**src/rtl/if_pkg.sv**
```systemverilog
// Shared types and defaults for the instruction-fetch block.
package if_pkg;

    localparam logic [31:0] RESET_PC_DEF = 32'h0000_3000;
    localparam int          IM_WORDS_DEF = 4096;

    typedef enum logic {
        RUN   = 1'b0,
        FAULT = 1'b1
    } state_e;

    typedef struct packed {
        logic [31:0] instr;
        logic [31:0] pc;
    } fetch_entry_t;

endpackage

```
**src/rtl/fetch_queue.sv**
```systemverilog
// Two-entry FIFO of fetched instruction/PC pairs; flush beats push/pop.
module fetch_queue
    import if_pkg::*;
(
    input  logic         clk,
    input  logic         reset_n,
    input  logic         push,
    input  logic         pop,
    input  logic         flush,
    input  fetch_entry_t din,
    output logic [1:0]   count,
    output fetch_entry_t head
);

    fetch_entry_t e0_q, e0_d;
    fetch_entry_t e1_q, e1_d;
    logic [1:0]   cnt_q, cnt_d;
    logic         do_pop;
    logic         do_push;

    assign do_pop  = pop & (cnt_q != 2'd0);
    assign do_push = push & ((cnt_q != 2'd2) | do_pop);

    always_comb begin
        e0_d  = e0_q;
        e1_d  = e1_q;
        cnt_d = cnt_q;
        if (flush) begin
            cnt_d = 2'd0;
        end else begin
            case ({do_push, do_pop})
                2'b11: begin
                    if (cnt_q == 2'd1) begin
                        e0_d = din;
                    end else begin
                        e0_d = e1_q;
                        e1_d = din;
                    end
                end
                2'b01: begin
                    e0_d  = e1_q;
                    cnt_d = cnt_q - 2'd1;
                end
                2'b10: begin
                    if (cnt_q == 2'd0) e0_d = din;
                    else               e1_d = din;
                    cnt_d = cnt_q + 2'd1;
                end
                default: ;
            endcase
        end
    end

    always_ff @(posedge clk or negedge reset_n) begin
        if (!reset_n) begin
            e0_q  <= '0;
            e1_q  <= '0;
            cnt_q <= 2'd0;
        end else begin
            e0_q  <= e0_d;
            e1_q  <= e1_d;
            cnt_q <= cnt_d;
        end
    end

    assign count = cnt_q;
    assign head  = e0_q;

endmodule

```
**src/rtl/im_fetch_ctrl.sv**
```systemverilog
// Fetch sequencer: owns the PC, checks legality, feeds the fetch queue.
module im_fetch_ctrl
    import if_pkg::*;
#(
    parameter logic [31:0] RESET_PC = RESET_PC_DEF,
    parameter int          IM_WORDS = IM_WORDS_DEF
) (
    input  logic        clk,
    input  logic        reset_n,
    output logic [31:0] im_addr,
    input  logic [31:0] im_data,
    input  logic        redirect_valid,
    input  logic [31:0] redirect_pc,
    input  logic        id_ready,
    output logic        if_valid,
    output logic [31:0] if_instr,
    output logic [31:0] if_pc,
    output logic        fault
);

    // 33-bit end bound so the top of the window cannot wrap
    localparam logic [32:0] PC_END =
        {1'b0, RESET_PC} + (33'(IM_WORDS) << 2);

    state_e       state_q, state_d;
    logic [31:0]  pc_q, pc_d;
    logic         pc_legal;
    logic         push;
    logic         pop;
    logic [1:0]   count;
    fetch_entry_t head;
    fetch_entry_t din;

    assign pc_legal = (pc_q[1:0] == 2'b00)
                    && (pc_q >= RESET_PC)
                    && ({1'b0, pc_q} < PC_END);

    assign pop  = if_valid & id_ready;
    assign push = (state_q == RUN) & pc_legal
                & ((count != 2'd2) | pop)
                & ~redirect_valid;

    assign din.instr = im_data;
    assign din.pc    = pc_q;

    fetch_queue u_queue (
        .clk     (clk),
        .reset_n (reset_n),
        .push    (push),
        .pop     (pop),
        .flush   (redirect_valid),
        .din     (din),
        .count   (count),
        .head    (head)
    );

    always_comb begin
        state_d = state_q;
        pc_d    = pc_q;
        if (redirect_valid) begin
            state_d = RUN;
            pc_d    = redirect_pc;
        end else if (state_q == RUN) begin
            if (!pc_legal)  state_d = FAULT;
            else if (push)  pc_d    = pc_q + 32'd4;
        end
    end

    always_ff @(posedge clk or negedge reset_n) begin
        if (!reset_n) begin
            state_q <= RUN;
            pc_q    <= RESET_PC;
        end else begin
            state_q <= state_d;
            pc_q    <= pc_d;
        end
    end

    assign im_addr  = pc_q;
    assign if_valid = (count != 2'd0);
    assign if_instr = if_valid ? head.instr : 32'd0;
    assign if_pc    = if_valid ? head.pc : 32'd0;
    assign fault    = (state_q == FAULT);

endmodule

```
**config.mk**
```make
export PLATFORM = asap7
export DESIGN_NAME = im_fetch_ctrl
export DESIGN_NICKNAME = d
export VERILOG_FILES = /design/src/rtl/if_pkg.sv /design/src/rtl/fetch_queue.sv /design/src/rtl/im_fetch_ctrl.sv
export SDC_FILE = /design/constraint.sdc
export NUM_CORES = 1
export LEC_CHECK = 0
export BUFFER_PORTS_ARGS = -buffer_cell BUFx4_ASAP7_75t_R
export CORE_ASPECT_RATIO = 2
export CORE_MARGIN = 2.5
export CORE_UTILIZATION = 46
export CORNER = TC
export DETAILED_ROUTE_END_ITERATION = 12
export PLACE_DENSITY = 0.65
export SYNTH_ARGS = -nofsm -noshare
export SYNTH_HDL_FRONTEND = slang
export SYNTH_SLANG_ARGS = --single-unit
export TNS_END_PERCENT = 1
```
**constraint.sdc**
```tcl
# times in ps, capacitances in fF
create_clock -name clk -period 580 [get_ports clk]
set_input_delay 116 -clock clk [delete_from_list [all_inputs] [get_ports clk]]
set_output_delay 116 -clock clk [all_outputs]
set_load 1 [all_outputs]
```
# Yosys cells after proc, flatten, opt, wreduce, memory -nomap -nowiden
# Index checks and enable logic that the tools add are counted.
# classes
add_sub_neg,3
n_lt_le_gt_ge,2
eq_ne,9
muxes,17
bitwise_logic,10
n_reduce_logical,13
# op_table
operator,n
64-bit 2-to-1 mux,4
32-bit 2-to-1 mux,6
64-bit one-hot mux with 3 select lines,1
64-bit one-hot mux with 2 select lines,1
"32-bit by 3-bit adder with 32-bit output, second input constant",1
"32-bit by 14-bit greater-or-equal comparator with 1-bit output, second input constant",1
"32-bit by 15-bit less-than comparator with 1-bit output, second input constant",1
"2-bit inequality test, second input constant",4
2-bit nonzero test,4
1-bit AND,6
3-bit AND reduction,2
3-bit nonzero test,2
"2-bit by 1-bit == test with 1-bit output, second input constant",2
"2-bit == test, second input constant",2
2-bit zero test,2
2-bit one-hot mux with 2 select lines,1
4-bit AND reduction,1
1-bit 2-to-1 mux,3
"2-bit by 1-bit adder with 2-bit output, second input constant",1
1-bit logical AND,2
2-bit 2-to-1 mux,1
"2-bit by 1-bit inequality test with 1-bit output, second input constant",1
1-bit inverter,2
1-bit OR,2
"2-bit by 1-bit subtractor with 2-bit output, second input constant",1
# totals
register_bits,163
input_bits,68
output_inout_bits,98
elab_cells,61

# Logic depth before layout (Yosys ltp)
# Gate-level depths: netlist (run 1).
# logic_depth
depth_word,10
depth_mapped,9

# Modules after synthesis
# Synthesis (run 1) repeated with hierarchy kept, for this count alone.
# unflattened
cells_unflattened,1073
hier_area_um2,143.832
# by_module_without_submodules
mod,instances,cells_each,area_each_um2,seq_area_each_um2
fetch_queue,1,804,110.254,49.280
im_fetch_ctrl,1,269,33.578,12.510

# Worst setup path after synthesis (run 1)
# Ideal clock, no wire load.
# synth_timing
path_kind,in2reg
start,input redirect_valid
end,"register u_queue.e0_q, in the netlist u_queue.head[13]"
arrival_ps,325.6
t_required_ps,551.7
slack_ps,226.1
path_stages,7
cell_sequence,INVx1 -> BUFx2 -> AND4x1 -> AOI21x1 -> BUFx2 -> OA33x2 -> AOI22x1
# synth_via
elab_chain_cells,6
# synth_rtl
item,line,text
from (decl),im_fetch_ctrl.sv:12,"input logic redirect_valid,"
1-bit inverter (no line) (*),n/a,
1-bit AND,im_fetch_ctrl.sv:41,& ~redirect_valid;
1-bit AND,fetch_queue.sv:22,assign do_push = push & ((cnt_q != 2'd2) | do_pop);
2-bit == test / 2-bit by 1-bit == test with 1-bit output (equally long branches),fetch_queue.sv:31,"case ({do_push, do_pop})"
2-bit by 1-bit inequality test with 1-bit output (no line) / 3-bit nonzero test (equally long branches),n/a,
3-bit AND reduction (no line),n/a,
to (signal assigned),fetch_queue.sv:56,e0_q <= '0;
to (signal assigned),fetch_queue.sv:60,e0_q <= e0_d;
to (decl),fetch_queue.sv:15,"fetch_entry_t e0_q, e0_d;"
# Mark *: on every way between the ends. The rest lies on a longest branch, timed or not.
# A chain may end at the register's enable or synchronous reset.

# Worst setup path after layout (run 1)
# layout_timing
start,"register u_queue.cnt_q[1], in the netlist u_queue.count[1]"
end,output if_pc[27]
# layout_via
elab_chain_cells,2
# layout_rtl
item,line,text
from (decl),fetch_queue.sv:17,"logic [1:0] cnt_q, cnt_d;"
from (signal assigned),fetch_queue.sv:62,cnt_q <= cnt_d;
2-bit nonzero test,im_fetch_ctrl.sv:80,assign if_valid = (count != 2'd0);
32-bit 2-to-1 mux,im_fetch_ctrl.sv:82,assign if_pc = if_valid ? head.pc : 32'd0;
to (decl),im_fetch_ctrl.sv:17,"output logic [31:0] if_pc,"
# No other way between the ends.

==> flow_metrics.py, run 1 <==
metrics = {
    "layout": {
        "mostFrequentLayoutCells": "BUFx4 (165), DFFASRHQNx1 (163), TIEHIx1 (163), OA21x2 (98), INVx1 (92)",
        "fin_nets": 1382,
        "areaGrowthSynthToFinish_pct": 20.45,
        "drive_gt1_frac": 0.3590,
        "num_antenna_cells": 0,
        "final_common_cell": "BUFx4",
    },
    "cts": {
        "clkTransAtPathRegs_ps": 13,
        "clockBufferDepth": 2,
        "cts_resized": 0,
        "clk_latency_ps": 81,
        "clock-sinks": 163,
        "cts_buffers": 17,
        "ctsHoldBuffers": 0,
        "cts_tree": "built",
        "cts_setup_buffers": 0,
        "htreeDepth": 4,
        "root_buffer": "BUFx8",
    },
    "min_path": {
        "hold_path.class": "flip-flop to flip-flop",
        "min_from": "u_queue.head[41]$_DFFE_PN0P_",
    },
    "critical_path": {
        "r2r_slack_ps": 124,
        "cp.arrival_ps": 357,
        "critPathTopFamily": "buffers and inverters",
        "critPathKind": "flip-flop to primary output",
        "cp_num_buf_inv": 3,
        "cp_common_cell": "AND2x2",
        "endpoint_kind": "primary output",
        "crit_path_max_incr_delay_ps": 64,
        "cp.required_ps": 464,
        "crit_chain": "AND2x2 -> INVx2 -> BUFx6f -> AND2x2 -> BUFx4",
        "cp_max_fo": 36,
        "start_kind": "flip-flop",
        "startpoint": "u_queue.count[1]$_DFFE_PN0P_",
        "r2r-start": "u_queue.count[0]$_DFFE_PN0P_",
        "slowest_stage": "DFFASRHQNx1",
    },
    "drt": {
        "vias": 11230,
        "antenna_left": 0,
        "drt-total-wl_mm": 3.940,
        "drt_iter0_drc": 251,
        "wl_m4_um": 529,
        "wl_per_cell_um": 2.609,
        "dr_wl_m3_mm": 1.979,
        "drc": 0,
        "viasPerCell": 7.436,
        "drtPass1Iterations": 4,
        "drt-m2-wl_mm": 1.333,
    },
    "logic_synthesis": {
        "synthTopCellsByArea": "DFFASRHQNx1 (42%), OA21x2 (6.9%), AND2x2 (5.0%)",
        "yosysTopAreaCellShare": 0.4233,
        "async_reset_ff_frac": 1.000,
        "synth_cells": 1051,
        "synthFlopType": "DFFASRHQNx1",
        "ys_seq_elements": 163,
        "ys_warn_count": 1,
        "yosys.area_share.xor_xnor": 0.001099,
        "syn-cell-area_um2": 146.0,
        "yosysSeqAreaShare": 0.4233,
        "synthSimpleGateAreaFrac": 0.2295,
        "synth_compound_area_frac": 0.2583,
        "synth_fa_ha_area_frac": 0,
        "syn-mean-instance-area_um2": 0.1389,
        "synth_comb_area_leader": "compound AO/OA/AOI/OAI gates",
        "synth_cell_type_count": 37,
        "yosysTopAreaCell": "DFFASRHQNx1",
    },
    "placed_design": {
        "hpwl_mm": 2.618,
        "portBuffers": 165,
        "gp_congestion": 0.5557,
    },
    "sta": {
        "fin_crit_ps": 472.6,
        "tns_ps": 0,
        "worstMarginPinSlew_ps": 262.6,
        "setup_viol": 0,
        "max_slew_margin": 0.1794,
        "finClkSkew_ps": 8.317,
        "max_freq_mhz": 2116,
        "rsz0062_at_grt": "no",
        "hold_viol": 0,
        "slew_violations": 0,
        "period_share": 0.8149,
    },
    "floorplanning": {
        "core_um2": 311.2,
        "start_util": 0.4690,
        "dieHeight_um": 30.19,
        "die_x_um": 17.60,
        "io_pins": 166,
        "num_rows": 92,
        "dieArea_um2": 531.2,
    },
    "power_and_ir_drop": {
        "p_comb_frac": 0.097,
        "pwr-share-seq": 0.386,
        "clockPowerShare": 0.518,
        "power.total_mw": 0.7355,
        "p_leak_nw": 170.2,
        "switching_share": 0.2623,
        "ir_worst_vdd_uv": 2232,
        "p_int_mw": 0.5424,
        "p_switching_mw": 0.1929,
        "power.density_nw_per_um2": 4183,
    },
    "grt": {
        "grt_pass1_wl_mm": 5.913,
        "grt_max_degree": 91,
        "overflow": 0,
        "grt_pass1_vias": 10090,
        "grt_usage": 0.08838,
    },
    "run_status": {
        "outcome": "complete, no violations",
    },
    "run": {
        "drv_cap": 0,
    },
}
[logic make-up after synthesis]
kind of cell / count (synthesis)
AND/OR/NAND/NOR: 369
buffers and inverters: 197
flip-flops: 163
other: 1
AO/OA/AOI/OAI: 320
XOR/XNOR: 1
[per-layer routing]
layer / track usage / part of all wire / vias to the layer above
M1: - / - / 4060
M2: 0.1829 / 0.34 / 6338
M3: 0.1830 / 0.50 / 747
M4: 0.04590 / 0.13 / 83
M5: 0.01901 / 0.025 / 0
M6: 0 / 0 / 0
M7: 0 / 0 / -
[sequential cells by signal, indices dropped and copies added, names as in the netlist]
| name | flops |
|---|---|
| u_queue.e1_q | 64 |
| u_queue.head | 64 |
| im_addr | 32 |
| u_queue.count | 2 |
| fault | 1 |
[power groups by stage]
stage	registers, mW	logic, mW	clock network, mW
2_1_floorplan	0.285	0.0406	0
3_3_place_gp	0.289	0.0712	0
3_5_place_dp	0.289	0.0714	0
4_1_cts	0.284	0.0717	0.384
5_1_grt	0.284	0.0755	0.395
6_report	0.284	0.0712	0.381
[per-stage QoR]
step	hold WS (ps)	setup WS, ps	util	instances	area (um^2)
finish	58.78	107.4	0.5649	1510	175.8
global route	57.33	94.00	0.5649	1510	175.8
CTS	58.49	107.3	0.5649	1510	175.8
detailed placement	59.07	106.2	0.5418	1479	168.6
global placement	58.72	108.9	0.5418	1479	168.6
floorplan	57.07	226.1	-	1213	153.0
[cell type report]
class                      count  area (um^2)
inverter                      94        4.141
multi-input combinational    690        71.37
tie                          163        7.130
timing repair buffer         185        18.82
fill                        1666        135.4
clock inverter                 6       0.6998
clock buffer                  25        6.488
tap                          184        5.365
sequential                   163        61.79
[cells in the mapped netlist (all sizes together), types with 2 or more instances]
master	number
DFFASRHQN	163
BUF	103
OA21	98
INV	94
AND2	84
NOR2	80
NAND2	76
AO21	75
AND3	53
AOI22	45
OA33	44
AND4	32
OR3	25
OA22	19
OAI22	19
OR4	8
OA211	5
OAI21	4
AND5	3
AO32	3
AOI21	3
NAND3	3
OR5	3
AO221	2
OR2	2
[path summary, 6_finish.rpt]
kind,endpoint,cells past startpoint
setup / recovery,if_pc[27],5
hold / removal,u_queue.head[41]$_DFFE_PN0P_,1
setup reg to reg,u_queue.head[45]$_DFFE_PN0P_,6
hold reg to reg,u_queue.head[41]$_DFFE_PN0P_,1
max in group asynchronous,u_queue.head[21]$_DFFE_PN0P_,2
min in group asynchronous,u_queue.e1_q[60]$_DFFE_PN0P_,1
Note: power is estimated with default switching activity, not from simulation.
==> run 2, diff against run 1 <==
- clock period: 580 -> 452 ps (I/O delays scaled with it)
==> flow_metrics.py, run 2 (synthesis results as in run 1) <==
metrics = {
    "sta": {
        "rsz0062_at_grt": "no",
        "slew_violations": 0,
        "worstMarginPinSlew_ps": 227.4,
        "setup_viol": 0,
        "tns_ps": 0,
        "hold_viol": 0,
        "period_share": 0.9736,
        "max_slew_margin": 0.2893,
        "finClkSkew_ps": 7.451,
        "fin_crit_ps": 440.1,
        "max_freq_mhz": 2272,
    },
    "min_path": {
        "hold_path.class": "primary input to async pin",
    },
    "floorplanning": {
        "dieHeight_um": 30.19,
        "start_util": 0.4690,
        "num_rows": 92,
        "io_pins": 166,
        "dieArea_um2": 531.2,
        "die_x_um": 17.60,
        "core_um2": 311.2,
    },
    "critical_path": {
        "reg2reg_depth": 8,
        "r2r_end": "u_queue.head[47]$_DFFE_PN0P_",
        "cp_max_fo": 44,
        "cp.arrival_ps": 350,
        "cp.required_ps": 362,
        "critPathKind": "flip-flop to primary output",
        "r2r-start": "u_queue.count[0]$_DFFE_PN0P_",
        "endpoint_kind": "primary output",
        "start_kind": "flip-flop",
        "r2r_slack_ps": 62,
    },
    "drt": {
        "drt_iter0_drc": 278,
        "wl_per_cell_um": 2.587,
        "drt-m2-wl_mm": 1.351,
        "viasPerCell": 7.491,
        "antenna_left": 0,
        "drc": 0,
        "wl_m4_um": 530,
        "drt-total-wl_mm": 3.950,
        "drtPass1Iterations": 4,
        "dr_wl_m3_mm": 1.961,
        "vias": 11440,
    },
    "cts": {
        "clk_latency_ps": 81,
        "cts_resized": 0,
        "clkTransAtPathRegs_ps": 14,
        "root_buffer": "BUFx8",
        "clock-sinks": 163,
        "cts_tree": "built",
        "cts_setup_buffers": 0,
        "ctsHoldBuffers": 0,
        "clockBufferDepth": 2,
        "htreeDepth": 4,
        "cts_buffers": 17,
    },
    "layout": {
        "regArea_um2": 61.79,
        "areaGrowthSynthToFinish_pct": 21.85,
        "drive_gt1_frac": 0.3671,
        "fin_cells": 1527,
        "mostFrequentLayoutCells": "BUFx4 (166), DFFASRHQNx1 (163), TIEHIx1 (163), OA21x2 (98), INVx1 (92)",
        "multi_input_area_um2": 71.37,
        "final_common_cell": "BUFx4",
        "num_antenna_cells": 0,
        "nFillCells": 1727,
        "fin_nets": 1398,
    },
    "grt": {
        "grt_max_degree": 91,
        "grt_pass1_vias": 10240,
        "grt_pass1_wl_mm": 5.952,
        "grt_usage": 0.08874,
        "overflow": 0,
    },
    "power_and_ir_drop": {
        "switching_share": 0.2805,
        "p_comb_frac": 0.098,
        "ir_worst_vdd_uv": 2425,
        "pwr-share-seq": 0.381,
        "clockPowerShare": 0.520,
        "p_switching_mw": 0.2672,
        "power.density_nw_per_um2": 5356,
        "p_leak_nw": 174.7,
        "p_int_mw": 0.6851,
    },
    "placed_design": {
        "hpwl_mm": 2.719,
        "placed_cells": 1495,
        "portBuffers": 165,
        "gp_congestion": 0.5796,
    },
    "run": {
        "drv_cap": 0,
    },
    "run_status": {
        "outcome": "complete, no violations",
    },
}
==> run 2: stage by stage <==
step	hold WS [ps]	utilization	setup slack [ps]	instance area (um^2)	power, mW
6_report	24.32	0.5715	11.94	177.8	0.9525
5_1_grt	26.25	0.5715	2.581	177.8	0.9741
3_5_place_dp	59.20	0.5480	57.05	170.5	0.4642
4_1_cts	31.24	0.5714	9.599	177.8	0.9576
2_1_floorplan	57.07	-	123.7	153.0	0.4174
3_3_place_gp	58.63	0.5480	57.97	170.5	0.4643
==> run 2: worst max-delay path by stage <==
stage	slack (ps)	depth (start not counted)	end	from
2_1_floorplan	124	7	u_queue.head[13]$_DFFE_PN0P_	redirect_valid
3_3_place_gp	58	8	u_queue.head[2]$_DFFE_PN0P_	redirect_valid
3_5_place_dp	57	8	u_queue.head[5]$_DFFE_PN0P_	redirect_valid
4_1_cts	10	4	if_pc[11]	u_queue.count[0]$_DFFE_PN0P_
5_1_grt	3	4	if_pc[6]	u_queue.count[0]$_DFFE_PN0P_
6_report	12	4	if_pc[11]	u_queue.count[0]$_DFFE_PN0P_
==> run 2: metal layers <==
metal  global-route usage  up-vias  share of wire
M5                0.02156        2          0.027
M2                 0.1896     6432           0.34
M1                      -     4093              -
M3                 0.1788      821           0.50
M7                      0        -              0
M4                0.04373       89           0.13
M6                      0        2              0
==> run 2: power groups by stage <==
stage          logic (mW)  registers [mW]  clock network (mW)
2_1_floorplan      0.0520           0.365                   0
3_3_place_gp       0.0936           0.371                   0
3_5_place_dp       0.0937           0.371                   0
4_1_cts            0.0941           0.363               0.500
5_1_grt            0.0993           0.364               0.511
6_report           0.0938           0.363               0.495
==> run 2: final cells by class <==
cell class,instances,area share
multi-input combinational,690,0.4013
sequential,163,0.3474
timing repair buffer,201,0.1167
tie,163,0.04009
clock buffer,20,0.03328
tap,184,0.03017
inverter,94,0.02328
clock inverter,12,0.007706
==> run 2: worst max-delay path: stages (launching register included) <==
cell and delay (ps):
DFFASRHQNx1 65, AND2x2 34, BUFx4 57, NOR2x1 33, BUFx4 36
==> run 3, diff against run 2 <==
- ABC_AREA: default -> 1
- RECOVER_POWER: default -> 25
- SETUP_SLACK_MARGIN: default -> 15.0
==> flow_metrics.py, run 3 <==
metrics = {
    "power_and_ir_drop": {
        "ir_worst_vdd_uv": 3406,
        "p_leak_nw": 152.5,
        "power.density_nw_per_um2": 6142,
    },
    "sta": {
        "tns_ps": 0,
        "finClkSkew_ps": 8.716,
        "hold_viol": 0,
        "slew_violations": 40,
        "hold_ws_ps": 35.84,
        "period_share": 0.9201,
        "rsz0062_at_grt": "no",
        "max_slew_margin": -0.04779,
        "setup_viol": 0,
        "max_freq_mhz": 2405,
        "worstMarginPinSlew_ps": 335.3,
        "fin_crit_ps": 415.9,
    },
    "placed_design": {
        "postPlaceCellArea_um2": 168.8,
        "hpwl_mm": 2.400,
        "placed_cells": 1462,
        "gp_congestion": 0.5460,
        "portBuffers": 165,
    },
    "logic_synthesis": {
        "synthFlopType": "DFFASRHQNx1",
        "yosysSeqAreaShare": 0.4340,
        "yosys-top-cells-count": "NOR2x1 (199), DFFASRHQNx1 (163), NAND2x1 (126)",
        "async_reset_ff_frac": 1.000,
        "ys_seq_elements": 163,
        "synthTopCellsByArea": "DFFASRHQNx1 (43%), NOR2x1 (12%), NAND2x1 (7.7%)",
        "synth_cell_type_count": 33,
        "synth_cells": 1005,
        "ys_warn_count": 1,
        "yosysTopAreaCell": "DFFASRHQNx1",
        "yosysMostFrequentCell": "NOR2x1",
        "syn-mean-instance-area_um2": 0.1417,
        "syn-cell-area_um2": 142.4,
        "yosysTopAreaCellShare": 0.4340,
    },
    "layout": {
        "areaGrowthSynthToFinish_pct": 23.49,
        "fin_area_um2": 175.8,
        "nFillCells": 1683,
        "num_antenna_cells": 0,
        "fin_util": 0.5786,
        "mostFrequentLayoutCells": "NOR2x1 (199), BUFx4 (164), DFFASRHQNx1 (163), TIEHIx1 (163), NAND2x1 (126)",
        "final_common_cell": "NOR2x1",
        "regArea_um2": 61.79,
        "fin_cells": 1493,
        "fin_nets": 1367,
        "multi_input_area_um2": 72.97,
        "drive_gt1_frac": 0.2738,
    },
    "cts": {
        "ctsHoldBuffers": 0,
        "clockBufferDepth": 2,
        "htreeDepth": 4,
        "cts_buffers": 17,
        "clk_latency_ps": 81,
        "root_buffer": "BUFx8",
        "clkTransAtPathRegs_ps": 15,
        "cts_setup_buffers": 0,
        "clock-sinks": 163,
        "cts_resized": 0,
        "cts_tree": "built",
    },
    "critical_path": {
        "endpoint_kind": "primary output",
        "r2r-start": "im_addr[13]$_DFFE_PN1P_",
        "cp_max_fo": 65,
        "slowest_stage": "DFFASRHQNx1",
        "critPathTopFamily": "flip-flops",
        "cp_num_buf_inv": 2,
        "crit_chain": "AND2x2 -> BUFx10 -> NOR2x1 -> BUFx4",
        "crit_path_max_incr_delay_ps": 76,
        "cp.required_ps": 362,
        "critPathKind": "flip-flop to primary output",
        "start_kind": "flip-flop",
        "cp.arrival_ps": 325,
        "startpoint": "u_queue.count[0]$_DFFE_PN0P_",
    },
    "run": {
        "drv_cap": 0,
    },
    "grt": {
        "grt_pass1_wl_mm": 5.315,
        "grt_pass1_vias": 9224,
        "grt_usage": 0.08109,
        "overflow": 0,
        "grt_max_degree": 91,
    },
    "drt": {
        "drc": 0,
        "drt-total-wl_mm": 3.450,
        "vias": 9892,
        "viasPerCell": 6.626,
        "drtPass1Iterations": 4,
        "antenna_left": 0,
        "drt_iter0_drc": 208,
        "wl_per_cell_um": 2.311,
    },
    "floorplanning": {
        "die_x_um": 17.44,
        "core_um2": 303.8,
        "io_pins": 166,
        "dieHeight_um": 29.88,
        "num_rows": 91,
        "dieArea_um2": 521.0,
        "start_util": 0.4685,
    },
    "min_path": {
        "min_from": "redirect_pc[21]",
        "hold_path.class": "primary input to flip-flop",
    },
    "run_status": {
        "violations": "slew limit",
        "outcome": "complete, but fails checks",
    },
}
run 3: changes by cell type in the layout (fill, tap and decap cells not counted), sizes merged, moves of 28 or more:
cell and delta:
AOI21 +81, AND4 -29, OA33 -44, NOR2 +120, NAND2 +51, OA21 -28, INV -51, AND3 -46
AOI211 +32
run 3: worst paths after layout:
| path | to | slack (ps) | cells after the start |
|---|---|---|---|
| worst max register to register | u_queue.e1_q[36]$_DFFE_PN0P_ | 50 | 8 |
| max in group asynchronous | u_queue.head[49]$_DFFE_PN0P_ | 190 | 2 |
| worst min-delay path | im_addr[21]$_DFFE_PN0P_ | 36 | 2 |
| worst min register to register | u_queue.head[1]$_DFFE_PN0P_ | 61 | 1 |
| worst max-delay path | if_pc[10] | 36 | 4 |
| min in group asynchronous | u_queue.e1_q[39]$_DFFE_PN0P_ | 68 | 1 |
run 3: through the flow:
| step | power (mW) | worst slack (ps) |
|---|---|---|
| global route | 1.111 | 23.30 |
| global placement | 0.5887 | 49.82 |
| detailed placement | 0.5895 | 45.13 |
| CTS | 1.088 | 39.94 |
| floorplan | 0.5340 | 116.0 |
| finish | 1.080 | 36.12 |
run 3: report_power, final:
part	leakage [nW]	internal, mW	switching [mW]
registers	31.7	0.414	0.0293
logic	110	0.0687	0.0682
clock network	10.9	0.316	0.183
total	152	0.799	0.281
run 3: final cells by class:
| class | instances | share of cell area |
|---|---|---|
| inverters | 48 | 0.01211 |
| multi-input cells | 721 | 0.4151 |
| clock buffers | 25 | 0.03823 |
| repair buffers | 185 | 0.1097 |
| clock inverters | 6 | 0.002654 |
| tie cells | 163 | 0.04055 |
| flip-flops and latches | 163 | 0.3515 |
| well taps | 182 | 0.03019 |
run 3: cells by family after synthesis:
group | synth area share
and+or+nand+nor | 0.2566
AOI/OAI and AO/OA | 0.2514
DFF | 0.4340
buffers and inverters | 0.05305
xor gates and xnor gates | 0.004609
other | 0.0003073
run 3: per-layer routing:
layer	GRT usage	wire [um]	vias up
M2	0.1705	1246	5611
M5	0.01785	79	0
M6	0	0	0
M1	-	-	3742
M3	0.1639	1736	467
M4	0.04375	387	72
M7	0	0	-
run 3: worst reg2reg max path, stage delays in order, from the launching register on:
cell and delay [ps]:
DFFASRHQNx1 77, NOR2x1 27, XOR2x1 30, NOR2x1 26, NAND3x2 41, NOR2x1 42
NAND2x2 20, BUFx10 40, OA21x2 79
